===== src/rtl/ksa_seq_multiplier_pkg.sv =====
// Shared types and constants for the sequential Kogge-Stone shift-add multiplier.
package ksa_mul_pkg;

  localparam int OP_W   = 16;
  localparam int PROD_W = 32;
  localparam int CNT_W  = 5;

  localparam logic [CNT_W-1:0] LAST_ITER = 5'd15;

  typedef enum logic [1:0] {IDLE, RUN, DONE} state_e;

endpackage


===== src/rtl/ksa_seq_multiplier_adder.sv =====
// 16-bit Kogge-Stone parallel-prefix adder, no carry-in, 17-bit sum (S[16] is carry-out).
module koggeStoneAdder (
  input  logic [15:0] A,
  input  logic [15:0] B,
  output logic [16:0] S
);

  localparam int N      = 16;
  localparam int LEVELS = 4;

  logic [LEVELS:0][N-1:0] g;
  logic [LEVELS:0][N-1:0] p;

  assign g[0] = A & B;
  assign p[0] = A ^ B;

  // Each level doubles the span of the group generate/propagate terms.
  for (genvar l = 0; l < LEVELS; l++) begin : g_lvl
    localparam int D = 1 << l;
    for (genvar i = 0; i < N; i++) begin : g_bit
      if (i >= D) begin : g_merge
        assign g[l+1][i] = g[l][i] | (p[l][i] & g[l][i-D]);
        assign p[l+1][i] = p[l][i] & p[l][i-D];
      end else begin : g_pass
        assign g[l+1][i] = g[l][i];
        assign p[l+1][i] = p[l][i];
      end
    end
  end

  assign S[0]     = p[0][0];
  assign S[N-1:1] = p[0][N-1:1] ^ g[LEVELS][N-2:0];
  assign S[N]     = g[LEVELS][N-1];

endmodule


===== src/rtl/ksa_seq_multiplier.sv =====
// 16x16 unsigned shift-add multiplier iterating one Kogge-Stone adder per multiplier bit.
module ksa_seq_multiplier
  import ksa_mul_pkg::*;
#(
  parameter bit ZERO_BYPASS = 1'b1
) (
  input  logic              clk,
  input  logic              rst_n,
  input  logic              start_valid,
  output logic              start_ready,
  input  logic [OP_W-1:0]   a,
  input  logic [OP_W-1:0]   b,
  output logic              res_valid,
  input  logic              res_ready,
  output logic [PROD_W-1:0] product,
  output logic              busy
);

  state_e           state_q;
  logic [OP_W-1:0]  hi_q, lo_q, mcand_q;
  logic [CNT_W-1:0] cnt_q;
  logic [OP_W:0]    add_s;
  logic [OP_W:0]    sum17;

  koggeStoneAdder u_ksa (
    .A (hi_q),
    .B (mcand_q),
    .S (add_s)
  );

  // Skip the add when the current multiplier bit is clear; the shift still happens.
  assign sum17 = lo_q[0] ? add_s : {1'b0, hi_q};

  always_ff @(posedge clk or negedge rst_n) begin
    if (!rst_n) begin
      state_q <= IDLE;
      hi_q    <= '0;
      lo_q    <= '0;
      mcand_q <= '0;
      cnt_q   <= '0;
    end else begin
      case (state_q)
        IDLE: begin
          if (start_valid) begin
            mcand_q <= a;
            hi_q    <= '0;
            cnt_q   <= '0;
            if (ZERO_BYPASS && ((a == '0) || (b == '0))) begin
              lo_q    <= '0;
              state_q <= DONE;
            end else begin
              lo_q    <= b;
              state_q <= RUN;
            end
          end
        end
        RUN: begin
          hi_q  <= sum17[OP_W:1];
          lo_q  <= {sum17[0], lo_q[OP_W-1:1]};
          cnt_q <= cnt_q + 5'd1;
          if (cnt_q == LAST_ITER) state_q <= DONE;
        end
        DONE: begin
          if (res_ready) state_q <= IDLE;
        end
        default: state_q <= IDLE;
      endcase
    end
  end

  assign start_ready = (state_q == IDLE);
  assign res_valid   = (state_q == DONE);
  assign busy        = (state_q != IDLE);
  assign product     = {hi_q, lo_q};

endmodule


===== config.mk =====
export PLATFORM = asap7
export DESIGN_NAME = ksa_seq_multiplier
export DESIGN_NICKNAME = d
export VERILOG_FILES = /design/src/rtl/ksa_seq_multiplier_pkg.sv /design/src/rtl/ksa_seq_multiplier_adder.sv /design/src/rtl/ksa_seq_multiplier.sv
export SDC_FILE = /design/constraint.sdc
export NUM_CORES = 1
export LEC_CHECK = 0
export BUFFER_PORTS_ARGS = -buffer_cell BUFx2_ASAP7_75t_R
export CAP_MARGIN = 20
export CORE_MARGIN = 1.5
export CORE_UTILIZATION = 40
export CORNER = BC
export CTS_CLUSTER_DIAMETER = 20
export DETAILED_ROUTE_END_ITERATION = 6
export GPL_ROUTABILITY_DRIVEN = 0
export PLACE_DENSITY_LB_ADDON = 0.12
export RECOVER_POWER = 50
export SLEW_MARGIN = 0
export SYNTH_ARGS = -nofsm -noshare
export SYNTH_HDL_FRONTEND = slang
export SYNTH_SLANG_ARGS = --single-unit

===== constraint.sdc =====
# times in ps, capacitances in fF
create_clock -name clk -period 560 [get_ports clk]
set_input_delay 112 -clock clk [delete_from_list [all_inputs] [get_ports clk]]
set_output_delay 112 -clock clk [all_outputs]
set_load 1 [all_outputs]

==> results.txt, run 1 <==
----------------------------------------------------
[Run status]
  Status ... complete, no violations

[Clock tree]
  Clock root buffer ... BUFx4_ASAP7_75t_R
  Setup Fix Bufs, Post-CTS ... 0
  Clock buffers created by TritonCTS ... 5
  Clock Path Buffers ... 2
  Total number of H-tree levels ... 2
  Count of hold-fix buffers inserted at cts ... 0
  Number of gates resized after cts ... 0
  Count of clock tree sinks ... between 50 and 60
  Source-to-sink clock delay at the later pin of the worst-skew pair ... 47 ps
  Clk pin slew, worst setup/hold paths ... 25 ps
  Clock tree from TritonCTS ... built

[Routing]
  Routed length on M4 ... between 90 and 100 um
  Sum of routed wire length over all layers ... approximately 1300 um
  Via count ... about 4.2k
  Initial detailed-routing violation count ... 89
  Final antenna-violating net count ... 0
  Detailed-route vias per instance ... 6.92
  M2 Wirelength ... 540 um
  Number of optimization iterations in the first detailed-route pass ... 4
  Per-cell routed wire length ... 2.10 um
  DRC errors left ... 0
  Routed length on M3 ... 598 um

[Floorplanning]
  Starting density of the core ... 0.413
  Die height ... 14.9 um
  Die boundary width ... ~15 um
  Core Area ... between 100 and 150 um2
  Full die area ... 223 um2
  Count of boundary I/O pins ... around 70
  Number of standard-cell rows in the floorplan ... 43

[Synthesis]
  Portion of synthesized cell area occupied by the leading cell type ... 0.366
  Average size of a mapped cell ... about 0.13 um2
  Count of distinct cell types in the synthesized netlist ... 40
  Number of storage elements in the synthesis netlist ... 55
  Main area contributors after synthesis ... DFFASRHQNx1_ASAP7_75t_R, INVx1_ASAP7_75t_R, AO222x2_ASAP7_75t_R
  Fraction of the yosys area taken by sequential cells ... 0.366
  Cells after Synth ... between 400 and 500
  Top_reg_cell synth ... DFFASRHQNx1_ASAP7_75t_R
  Area of the mapped netlist ... 56.9 um2
  Library cell occupying the most area in the post-synthesis netlist ... DFFASRHQNx1_ASAP7_75t_R
  Number of warnings printed during yosys synthesis ... 1
  Ys async rst share ... 1.00

[Critical path]
  Critical path fanouts, max ... 28
  Buffer and inverter count on the worst path ... 2
  Setup Crit Path Kind ... reg2out
  Launch instance of the worst register-to-register path ... state_q[0]
  Worst EP required ... between 400 and 500 ps
  Stage delay of the slowest cell on the critical path ... 117 ps
  Critical path capture point type ... output port
  Data arrival time of the critical path ... 240 ps
  Count of cells along the worst register-to-register path ... 4
  Worst path slowest cell ... DFFASRHQNx1_ASAP7_75t_R
  Cells traversed along the worst timing path ... INVx1 > BUFx2
  Reg2Reg Setup Slack ... about 280 ps
  Crit Reg-Reg Endpoint ... hi_q[14]
  Cell family with the largest share of critical-path delay ... flip-flops
  Worst setup SP type ... flip-flop

[Final layout]
  Number of nets in the final layout ... 559
  Number of antenna cells inserted ... 0
  Final Util ... 0.471
  Share of final-layout standard cells stronger than drive strength 1 ... 0.335
  P&R area growth vs syn ... 14.1%

[GRT]
  Global-route wire length before repair ... approximately 2000 um
  Number of global-route vias before repair ... 3993
  Largest net degree at the start of global routing ... between 50 and 60
  Aggregate global routing overflow ... 0
  Aggregate global-route resource usage ... 0.0704

[STA]
  Number of pins with negative max-slew slack in the final report ... 0
  Final setup violation count ... 0
  Maximum frequency from static timing analysis ... 2840 MHz
  Setup repair after global routing missed its margin ... false
  Setup TNS Final ... 0 ps
  Clock period minus worst slack ... 352 ps
  Clock skew ... 3.52 ps
  Final hold viol count ... 0
  Worst Tran Pin Value ... 197 ps
  Slew margin rel. ... 0.384
  Ratio of final minimum period to clock period ... 0.628

[Place]
  IO buf count ... 70
  HPWL Detailed ... 928 um

[Run]
  Number of violations of the max-capacitance limit ... 0

[Min path]
  Tightest Hold Check Type ... reg2reg
  Worst Hold Endpoint ... cnt_q[4]
  Hold path cells ... 1
  Worst Hold Launch ... cnt_q[4]

[Power and ir drop]
  Reported leakage power ... 33.2 nW
  Ratio of total power to cell area ... ~17000 mW/mm2
  Max IR drop VDD ... between 4 and 5 mV

----------------------------------------------------
==> cell usage after synthesis (all sizes together), types with 13 or more instances <==
master     count
XOR2          15
OA21          14
AO222         15
BUF           32
INV           61
AO32          13
NOR2          27
OR3           21
NAND2         25
OAI21         14
DFFASRHQN     55
AO21          27
==> metal layers <==
metal,global-route usage,vias to the layer above,share of wire
M1,-,1608,-
M2,0.164,2387,0.42
M3,0.134,188,0.47
M4,0.0241,34,0.078
M5,0.0219,0,0.030
M6,0,0,0
M7,0,-,0
==> power breakdown <==
group	leakage (nW)	switching, W	internal [W]	total [W]
registers	6.35	0.000128	0.000244	0.000372
clock network	0.593	0.0000533	0.0000256	0.0000789
logic	26.2	0.000303	0.000368	0.000671
total	33.2	0.000485	0.000637	0.00112
==> cells in the final DEF (no fill, tap or decap), drive strengths merged, types with 9 or more instances in the layout <==
cell	n
OR4	11
OA21	14
AO32	13
XOR2	15
XNOR2	9
NOR2	27
AND2	12
OR3	21
AO222	15
BUF	76
DFFASRHQN	55
AO21	27
MAJ	12
OR2	9
AND3	9
TIEHI	55
OAI21	14
NAND2	25
INV	64
==> sequential cells by signal, summed over array words and instances (netlist names) <==
register and cells:
cnt_q 5, hi_q 16, lo_q 16, mcand_q 16, state_q 2
==> final cells by class <==
type | count | area (um2)
clock buffer | 5 | 0.510
clock inverter | 3 | 0.277
fill | 758 | 73.0
inverter | 61 | 2.67
multi-input combinational | 273 | 30.6
sequential | 55 | 20.8
tap | 86 | 2.51
tie | 55 | 2.41
timing repair buffer | 71 | 5.18
==> how the worst max path moves through the flow <==
stage / startpoint / to / slack, ps / cells after the start
finish: lo_q[0] / product[0] / 208 / 2
floorplan: a[5] / state_q[1] / 268 / 8
CTS: lo_q[0] / product[0] / 207 / 2
global placement: a[5] / state_q[1] / 253 / 7
global route: lo_q[0] / product[0] / 199 / 2
detailed placement: a[5] / state_q[1] / 249 / 7
==> stage by stage <==
| step | instances | total power, W | setup slack, ps | hold WS [ps] | area (um2) |
|---|---|---|---|---|---|
| after floorplan | 476 | 0.000969 | 268 | 43.2 | 59.3 |
| after global placement | 601 | 0.00104 | 253 | 44.7 | 64.2 |
| after detailed placement | 601 | 0.00105 | 249 | 45.4 | 64.2 |
| after CTS | 609 | 0.00113 | 207 | 45.4 | 65.0 |
| after global routing | 609 | 0.00117 | 199 | 46.4 | 65.0 |
| final | 609 | 0.00112 | 208 | 45.7 | 65.0 |
==> cells by family after synthesis <==
kind of cell               synth area share
AOI/OAI and AO/OA                     0.236
xor gates and xnor gates             0.0684
adders and majority gates            0.0312
buffers and inverters                0.0965
DFF                                   0.366
other                              0.000768
and+or+nand+nor                       0.201
Note: power is estimated with default switching activity, not from simulation.
==> run 2: changes to the inputs <==
--- a/config.mk
+++ b/config.mk
@@ -5,6 +5,7 @@
 export SDC_FILE = /design/constraint.sdc
 export NUM_CORES = 1
 export LEC_CHECK = 0
+export ABC_AREA = 1
 export BUFFER_PORTS_ARGS = -buffer_cell BUFx2_ASAP7_75t_R
 export CAP_MARGIN = 20
 export CORE_MARGIN = 1.5
==> constraint.sdc (replaced) <==
# times in ps, capacitances in fF
create_clock -name clk -period 282 [get_ports clk]
set_input_delay 56.4 -clock clk [delete_from_list [all_inputs] [get_ports clk]]
set_output_delay 56.4 -clock clk [all_outputs]
set_load 1 [all_outputs]
==> results.txt, run 2 <==
----------------------------------------------------
[Critical path]
  Cell family with the largest share of critical-path delay ... flip-flops
  Critical path capture point type ... output port
  Buffer and inverter count on the worst path ... 3
  Worst path slowest cell ... DFFASRHQNx1_ASAP7_75t_R
  Data arrival time of the critical path ... roughly 190 ps
  Stage delay of the slowest cell on the critical path ... roughly 67 ps
  Worst setup SP type ... flip-flop
  Setup Crit Path Kind ... reg2out
  Worst EP required ... between 200 and 250 ps
  Critical path fanouts, max ... 12
  Cells traversed along the worst timing path ... BUFx3 > AND2x2 > INVx1 > BUFx2

[Final layout]
  Number of antenna cells inserted ... 0
  Most frequent cells in the layout ... BUFx2_ASAP7_75t_R, INVx1_ASAP7_75t_R, NAND2x1_ASAP7_75t_R
  Final cell count without fillers ... a little over 700
  Share of final-layout standard cells stronger than drive strength 1 ... 0.239
  Registers with the most flip-flops ... hi_q x16, lo_q x16, mcand_q x16
  Number of nets in the final layout ... 655
  P&R area growth vs syn ... 12.4%
  Most frequent standard cell in the layout excluding fill and tap cells ... BUFx2_ASAP7_75t_R

[Synthesis]
  Count of distinct cell types in the synthesized netlist ... 32
  Main area contributors after synthesis ... DFFASRHQNx1_ASAP7_75t_R, NAND2x1_ASAP7_75t_R, NOR2x1_ASAP7_75t_R
  Fraction of the mapped netlist area in adder cells ... 0.00907
  XOR/XNOR Fraction of Synth Area ... 0.0759
  Average size of a mapped cell ... 0.128 um2
  Synthesized-area fraction occupied by ao, oa, aoi and oai cells ... 0.257
  Most frequent cells after synthesis ... INVx1_ASAP7_75t_R, NAND2x1_ASAP7_75t_R, NOR2x1_ASAP7_75t_R, DFFASRHQNx1_ASAP7_75t_R, OAI21x1_ASAP7_75t_R
  Library cell occupying the most area in the post-synthesis netlist ... DFFASRHQNx1_ASAP7_75t_R
  Number of warnings printed during yosys synthesis ... 1
  Fraction of the mapped netlist area in simple logic gates ... 0.237
  Top_reg_cell synth ... DFFASRHQNx1_ASAP7_75t_R
  Ys async rst share ... 1.00
  Fraction of the yosys area taken by sequential cells ... 0.317
  Area of the mapped netlist ... 65.9 um2
  Portion of synthesized cell area occupied by the leading cell type ... 0.317
  Combinational family with the most area after synthesis ... compound AO/OA/AOI/OAI gates
  Number of storage elements in the synthesis netlist ... 55
  Cells after Synth ... 514

[STA]
  Clock period minus worst slack ... 243 ps
  Final hold viol count ... 0
  Ratio of final minimum period to clock period ... 0.863
  Slew margin rel. ... 0.672
  Setup TNS Final ... 0 ps
  Worst Tran Pin Value ... 105 ps
  Number of pins with negative max-slew slack in the final report ... 0
  Min Hold Slack ... 19.7 ps
  Setup repair after global routing missed its margin ... false
  Final setup violation count ... 0
  Clock skew ... 3.85 ps
  Maximum frequency from static timing analysis ... slightly above 4000 MHz

[Min path]
  Tightest Hold Check Type ... in2reg

[GRT]
  Grt peak-use layer ... M2
  M2 Usage GRT ... 0.165
  M4 global-route usage ... 0.0201
  Aggregate global routing overflow ... 0
  M3 routing resource usage after global routing ... 0.154
  Global-route wire length before repair ... approximately 2300 um
  Largest net degree at the start of global routing ... 39
  Aggregate global-route resource usage ... 0.0736
  Number of global-route vias before repair ... 4386

[Floorplanning]
  Starting density of the core ... 0.406
  Die height ... between 15 and 20 um
  Die boundary width ... 15.8 um
  Number of standard-cell rows in the floorplan ... 47
  Core Area ... 162 um2
  Full die area ... 251 um2
  Count of boundary I/O pins ... 71

[Clock tree]
  Clk pin slew, worst setup/hold paths ... 25 ps
  Number of gates resized after cts ... 0
  Count of clock tree sinks ... 55
  Clock root buffer ... BUFx4_ASAP7_75t_R
  Clock buffers created by TritonCTS ... 5
  Source-to-sink clock delay at the later pin of the worst-skew pair ... 48 ps
  Setup Fix Bufs, Post-CTS ... 0
  Clock tree from TritonCTS ... built
  Clock Path Buffers ... 2
  Count of hold-fix buffers inserted at cts ... 0
  Total number of H-tree levels ... 2

[Routing]
  Sum of routed wire length over all layers ... 1490 um
  DRC errors left ... 0
  Via count ... ~4.7k
  Number of optimization iterations in the first detailed-route pass ... 4
  Final antenna-violating net count ... 0
  Per-cell routed wire length ... ~2.1 um
  Detailed-route vias per instance ... 6.58
  Initial detailed-routing violation count ... approximately 100

[Power and ir drop]
  Clock share of power ... 0.057
  Int Pwr ... around 0.0014 W
  Ratio of total power to cell area ... around 38000 mW/mm2
  Sequential share of power ... 0.254
  Reported leakage power ... 37.6 nW
  Switching power total ... 0.00143 W
  Max IR drop VDD ... 6.25 mV
  Fraction of power spent switching nets ... 0.509
  Part of the power in combinational logic ... 0.689

[Place]
  HPWL Detailed ... about 1200 um
  Placed Cells incl. Taps ... 705
  IO buf count ... 70

[Run status]
  Status ... complete, no violations

[Run]
  Number of violations of the max-capacitance limit ... 0

----------------------------------------------------
## run 2: changes by cell type in the layout (fill, tap and decap cells not counted), moves of 8 or more
| cell | change |
|---|---|
| MAJx2_ASAP7_75t_R | -9 |
| AO21x1_ASAP7_75t_R | +10 |
| AOI21x1_ASAP7_75t_R | +35 |
| BUFx3_ASAP7_75t_R | +8 |
| NOR2x1_ASAP7_75t_R | +34 |
| AO222x2_ASAP7_75t_R | -15 |
| OAI21x1_ASAP7_75t_R | +30 |
| NAND2x1_ASAP7_75t_R | +39 |
| OA21x2_ASAP7_75t_R | -11 |
| OR3x1_ASAP7_75t_R | -21 |
| NAND2x2_ASAP7_75t_R | +8 |
| OR2x2_ASAP7_75t_R | -9 |
## run 2: power by group through the flow
stage	logic [W]	registers, W	clock network [W]
after floorplan	0.00187	0.000609	0
after global placement	0.00193	0.000720	0
after detailed placement	0.00194	0.000723	0
after CTS	0.00195	0.000714	0.000162
after global routing	0.00203	0.000727	0.000169
final	0.00193	0.000712	0.000159
## run 2: worst reg2reg max path: cells and delay by family (launching register included)
family	cells	stage delay [ps]
compound gates	4	46
simple gates	2	38
flops	1	60
buf+inv	3	49
fa+ha+maj	1	28
## run 2: path summary, 6_finish.rpt
path | from | end | slack, ps | depth (start not counted)
worst max-delay path | state_q[1] | busy | 39 | 4
worst min-delay path | a[3] | mcand_q[3] | 20 | 2
worst max register to register | hi_q[1] | hi_q[13] | 49 | 10
worst min register to register | cnt_q[4] | cnt_q[4] | 48 | 2
max in group asynchronous | rst_n | mcand_q[2] | 171 | 2
min in group asynchronous | rst_n | mcand_q[15] | 25 | 1
## run 2: per-layer routing
layer | vias to the layer above | wire length [um]
M6 | 0 | 0
M4 | 45 | 97
M3 | 205 | 759
M2 | 2626 | 585
M1 | 1816 | -
M7 | - | 0
M5 | 0 | 48
## run 2: area by class of cell
type                       instances  area, um2
inverter                          69       3.11
fill                             865       88.4
sequential                        55       20.8
timing repair buffer              80       5.95
tie                               55       2.41
clock buffer                       6      0.583
clock inverter                     2      0.190
multi-input combinational        352       38.2
tap                               94       2.74
## run 2: logic make-up after synthesis
kind of cell	count (synthesis)
other cells	1
fa+ha+maj	4
compound gates	153
simple gates	164
flops	55
buf+inv	106
xor+xnor	31
## run 2: per-stage QoR
stage               utilization  power (W)  cell area (um2)  setup WS [ps]
floorplan                     -    0.00248             68.2           68.1
global placement          0.451    0.00265             73.3           54.7
detailed placement        0.451    0.00266             73.3           51.9
CTS                       0.456    0.00282             74.1           37.7
global route              0.456    0.00292             74.0           31.7
finish                    0.456    0.00280             74.0           38.7
==> run 3: changes to the inputs <==
--- a/config.mk
+++ b/config.mk
@@ -5,7 +5,6 @@
 export SDC_FILE = /design/constraint.sdc
 export NUM_CORES = 1
 export LEC_CHECK = 0
-export ABC_AREA = 1
 export BUFFER_PORTS_ARGS = -buffer_cell BUFx2_ASAP7_75t_R
 export CAP_MARGIN = 20
 export CORE_MARGIN = 1.5
@@ -14,7 +13,6 @@
 export CTS_CLUSTER_DIAMETER = 20
 export DETAILED_ROUTE_END_ITERATION = 6
 export GPL_ROUTABILITY_DRIVEN = 0
-export PLACE_DENSITY_LB_ADDON = 0.12
 export RECOVER_POWER = 50
 export SLEW_MARGIN = 0
 export SYNTH_ARGS = -nofsm -noshare
==> results.txt, run 3 (same netlist as run 1, synthesis figures left out) <==
----------------------------------------------------
[STA]
  Clock period minus worst slack ... 270 ps
  Setup repair after global routing missed its margin ... false
  Slew margin rel. ... 0.671
  Number of pins with negative max-slew slack in the final report ... 0
  Worst Tran Pin Value ... 105 ps
  Maximum frequency from static timing analysis ... 3700 MHz
  Clock skew ... approximately 3.2 ps
  Setup TNS Final ... 0 ps
  Final hold viol count ... 0
  Final setup violation count ... 0
  Ratio of final minimum period to clock period ... 0.957

[Final layout]
  Most frequent cells in the layout ... BUFx2_ASAP7_75t_R, INVx1_ASAP7_75t_R, DFFASRHQNx1_ASAP7_75t_R, TIEHIx1_ASAP7_75t_R
  P&R area growth vs syn ... 15.4%
  Registers with the most flip-flops ... hi_q x16, lo_q x16, mcand_q x16
  Footprint of the flip-flops and latches ... 20.8 um2
  Number of antenna cells inserted ... 0
  Fill count ... 738
  Final std cell area, no fill ... 65.7 um2
  Number of nets in the final layout ... 568
  Most frequent standard cell in the layout excluding fill and tap cells ... BUFx2_ASAP7_75t_R
  Area occupied by multi-input gates ... 30.6 um2
  Share of final-layout standard cells stronger than drive strength 1 ... 0.345

[Routing]
  Per-cell routed wire length ... 2.06 um
  Detailed-route vias per instance ... 6.93
  Routed length on M4 ... approximately 99 um
  M2 Wirelength ... just over 500 um
  Initial detailed-routing violation count ... 79
  Via count ... 4276
  DRC errors left ... 0
  Sum of routed wire length over all layers ... approximately 1300 um
  Final antenna-violating net count ... 0
  Number of optimization iterations in the first detailed-route pass ... 4
  Routed length on M3 ... 608 um
  Top metal layer carrying routed signals ... M5

[Critical path]
  Worst EP required ... between 300 and 400 ps
  Worst path slowest cell ... DFFASRHQNx1_ASAP7_75t_R
  Critical path fanouts, max ... 4
  Data arrival time of the critical path ... 312 ps
  Worst setup SP type ... flip-flop
  Setup Crit Path Kind ... reg2reg
  Critical path capture point type ... flip-flop
  Stage delay of the slowest cell on the critical path ... 52 ps
  Library cell appearing most often on the critical path ... OA211x2_ASAP7_75t_R
  Cells traversed along the worst timing path ... INVx1 > FAx1 > MAJx2 > OA211x2 > OR4x1 > OA211x2 > XNOR2x1 > OA211x2 > AO221x2

[Floorplanning]
  Full die area ... 223 um2
  Count of boundary I/O pins ... 71
  Die height ... ~15 um
  Die boundary width ... 14.9 um
  Core Area ... 138 um2
  Starting density of the core ... 0.413
  Number of standard-cell rows in the floorplan ... 43

[Place]
  IO buf count ... 70
  HPWL Detailed ... 958 um
  Area of placed instances ... about 65 um2

[Clock tree]
  Clk pin slew, worst setup/hold paths ... 23 ps
  Clock tree from TritonCTS ... built
  Clock Path Buffers ... 2
  Clock buffers created by TritonCTS ... 5
  Source-to-sink clock delay at the later pin of the worst-skew pair ... 46 ps
  Count of hold-fix buffers inserted at cts ... 0
  Count of clock tree sinks ... 55
  Number of gates resized after cts ... 0
  Setup Fix Bufs, Post-CTS ... 0
  Clock root buffer ... BUFx4_ASAP7_75t_R
  Total number of H-tree levels ... 2

[Run]
  Number of violations of the max-capacitance limit ... 0

[GRT]
  Largest net degree at the start of global routing ... 37
  Number of global-route vias before repair ... 4013
  Aggregate global routing overflow ... 0
  Aggregate global-route resource usage ... 0.0693
  Global-route wire length before repair ... 2010 um

[Power and ir drop]
  Ratio of total power to cell area ... 34000 mW/mm2
  Reported leakage power ... 34.0 nW
  Max IR drop VDD ... ~9 mV

[Min path]
  Tightest Hold Check Type ... in2reg

[Run status]
  Status ... complete, no violations

----------------------------------------------------
-- run 3: cell types whose count changed in the layout (fill, tap and decap cells not counted), sizes merged, moves of 10 or more --
| cell | delta |
|---|---|
| NAND2 | -47 |
| OA21 | +11 |
| AOI21 | -35 |
| AO21 | -10 |
| AO222 | +15 |
| NOR2 | -37 |
| OR3 | +21 |
| OAI21 | -30 |
-- run 3: per-layer routing --
layer  track usage  up-vias
M3           0.136      216
M6               0        0
M5          0.0239        0
M4          0.0225       37
M1               -     1625
M2           0.155     2398
M7               0        -
-- run 3: where the power goes --
part / switching, W / internal [W]
clock network: 0.0000969 / 0.0000474
logic: 0.000652 / 0.000744
registers: 0.000213 / 0.000483
-- run 3: layout make-up --
cell class,count,area share
multi-input combinational,273,0.465
sequential,55,0.317
timing repair buffer,80,0.0925
inverter,61,0.0406
tap,86,0.0381
tie,55,0.0366
clock buffer,5,0.00776
clock inverter,2,0.00244
-- run 3: worst paths after layout --
kind,from,endpoint,slack [ps],cells past startpoint
worst max-delay path,mcand_q[1],hi_q[9],12,9
worst min-delay path,a[9],mcand_q[9],22,2
worst max register to register,mcand_q[1],hi_q[9],12,9
worst min register to register,cnt_q[4],cnt_q[4],46,1
max in group asynchronous,rst_n,hi_q[2],170,2
min in group asynchronous,rst_n,hi_q[14],26,1
-- run 3: worst max-delay path, delay by kind of cell (launching register included) --
kind	cells	cell delay [ps]
flip-flops	1	52
adder cells (fa/ha/maj)	2	50
buffers and inverters	1	16
AO/OA/AOI/OAI	4	103
XOR/XNOR	1	18
AND/OR/NAND/NOR	1	26
-- run 3: stage by stage --
stage          setup slack [ps]   util  power (W)  instances  hold WS, ps
2_1_floorplan              23.8      -    0.00192        476         39.5
3_3_place_gp               19.3  0.472    0.00209        610         44.4
3_5_place_dp               16.0  0.472    0.00210        610         45.2
4_1_cts                    12.6  0.477    0.00225        617         20.6
5_1_grt                    4.05  0.477    0.00233        617         19.4
6_report                   12.0  0.477    0.00224        617         21.7
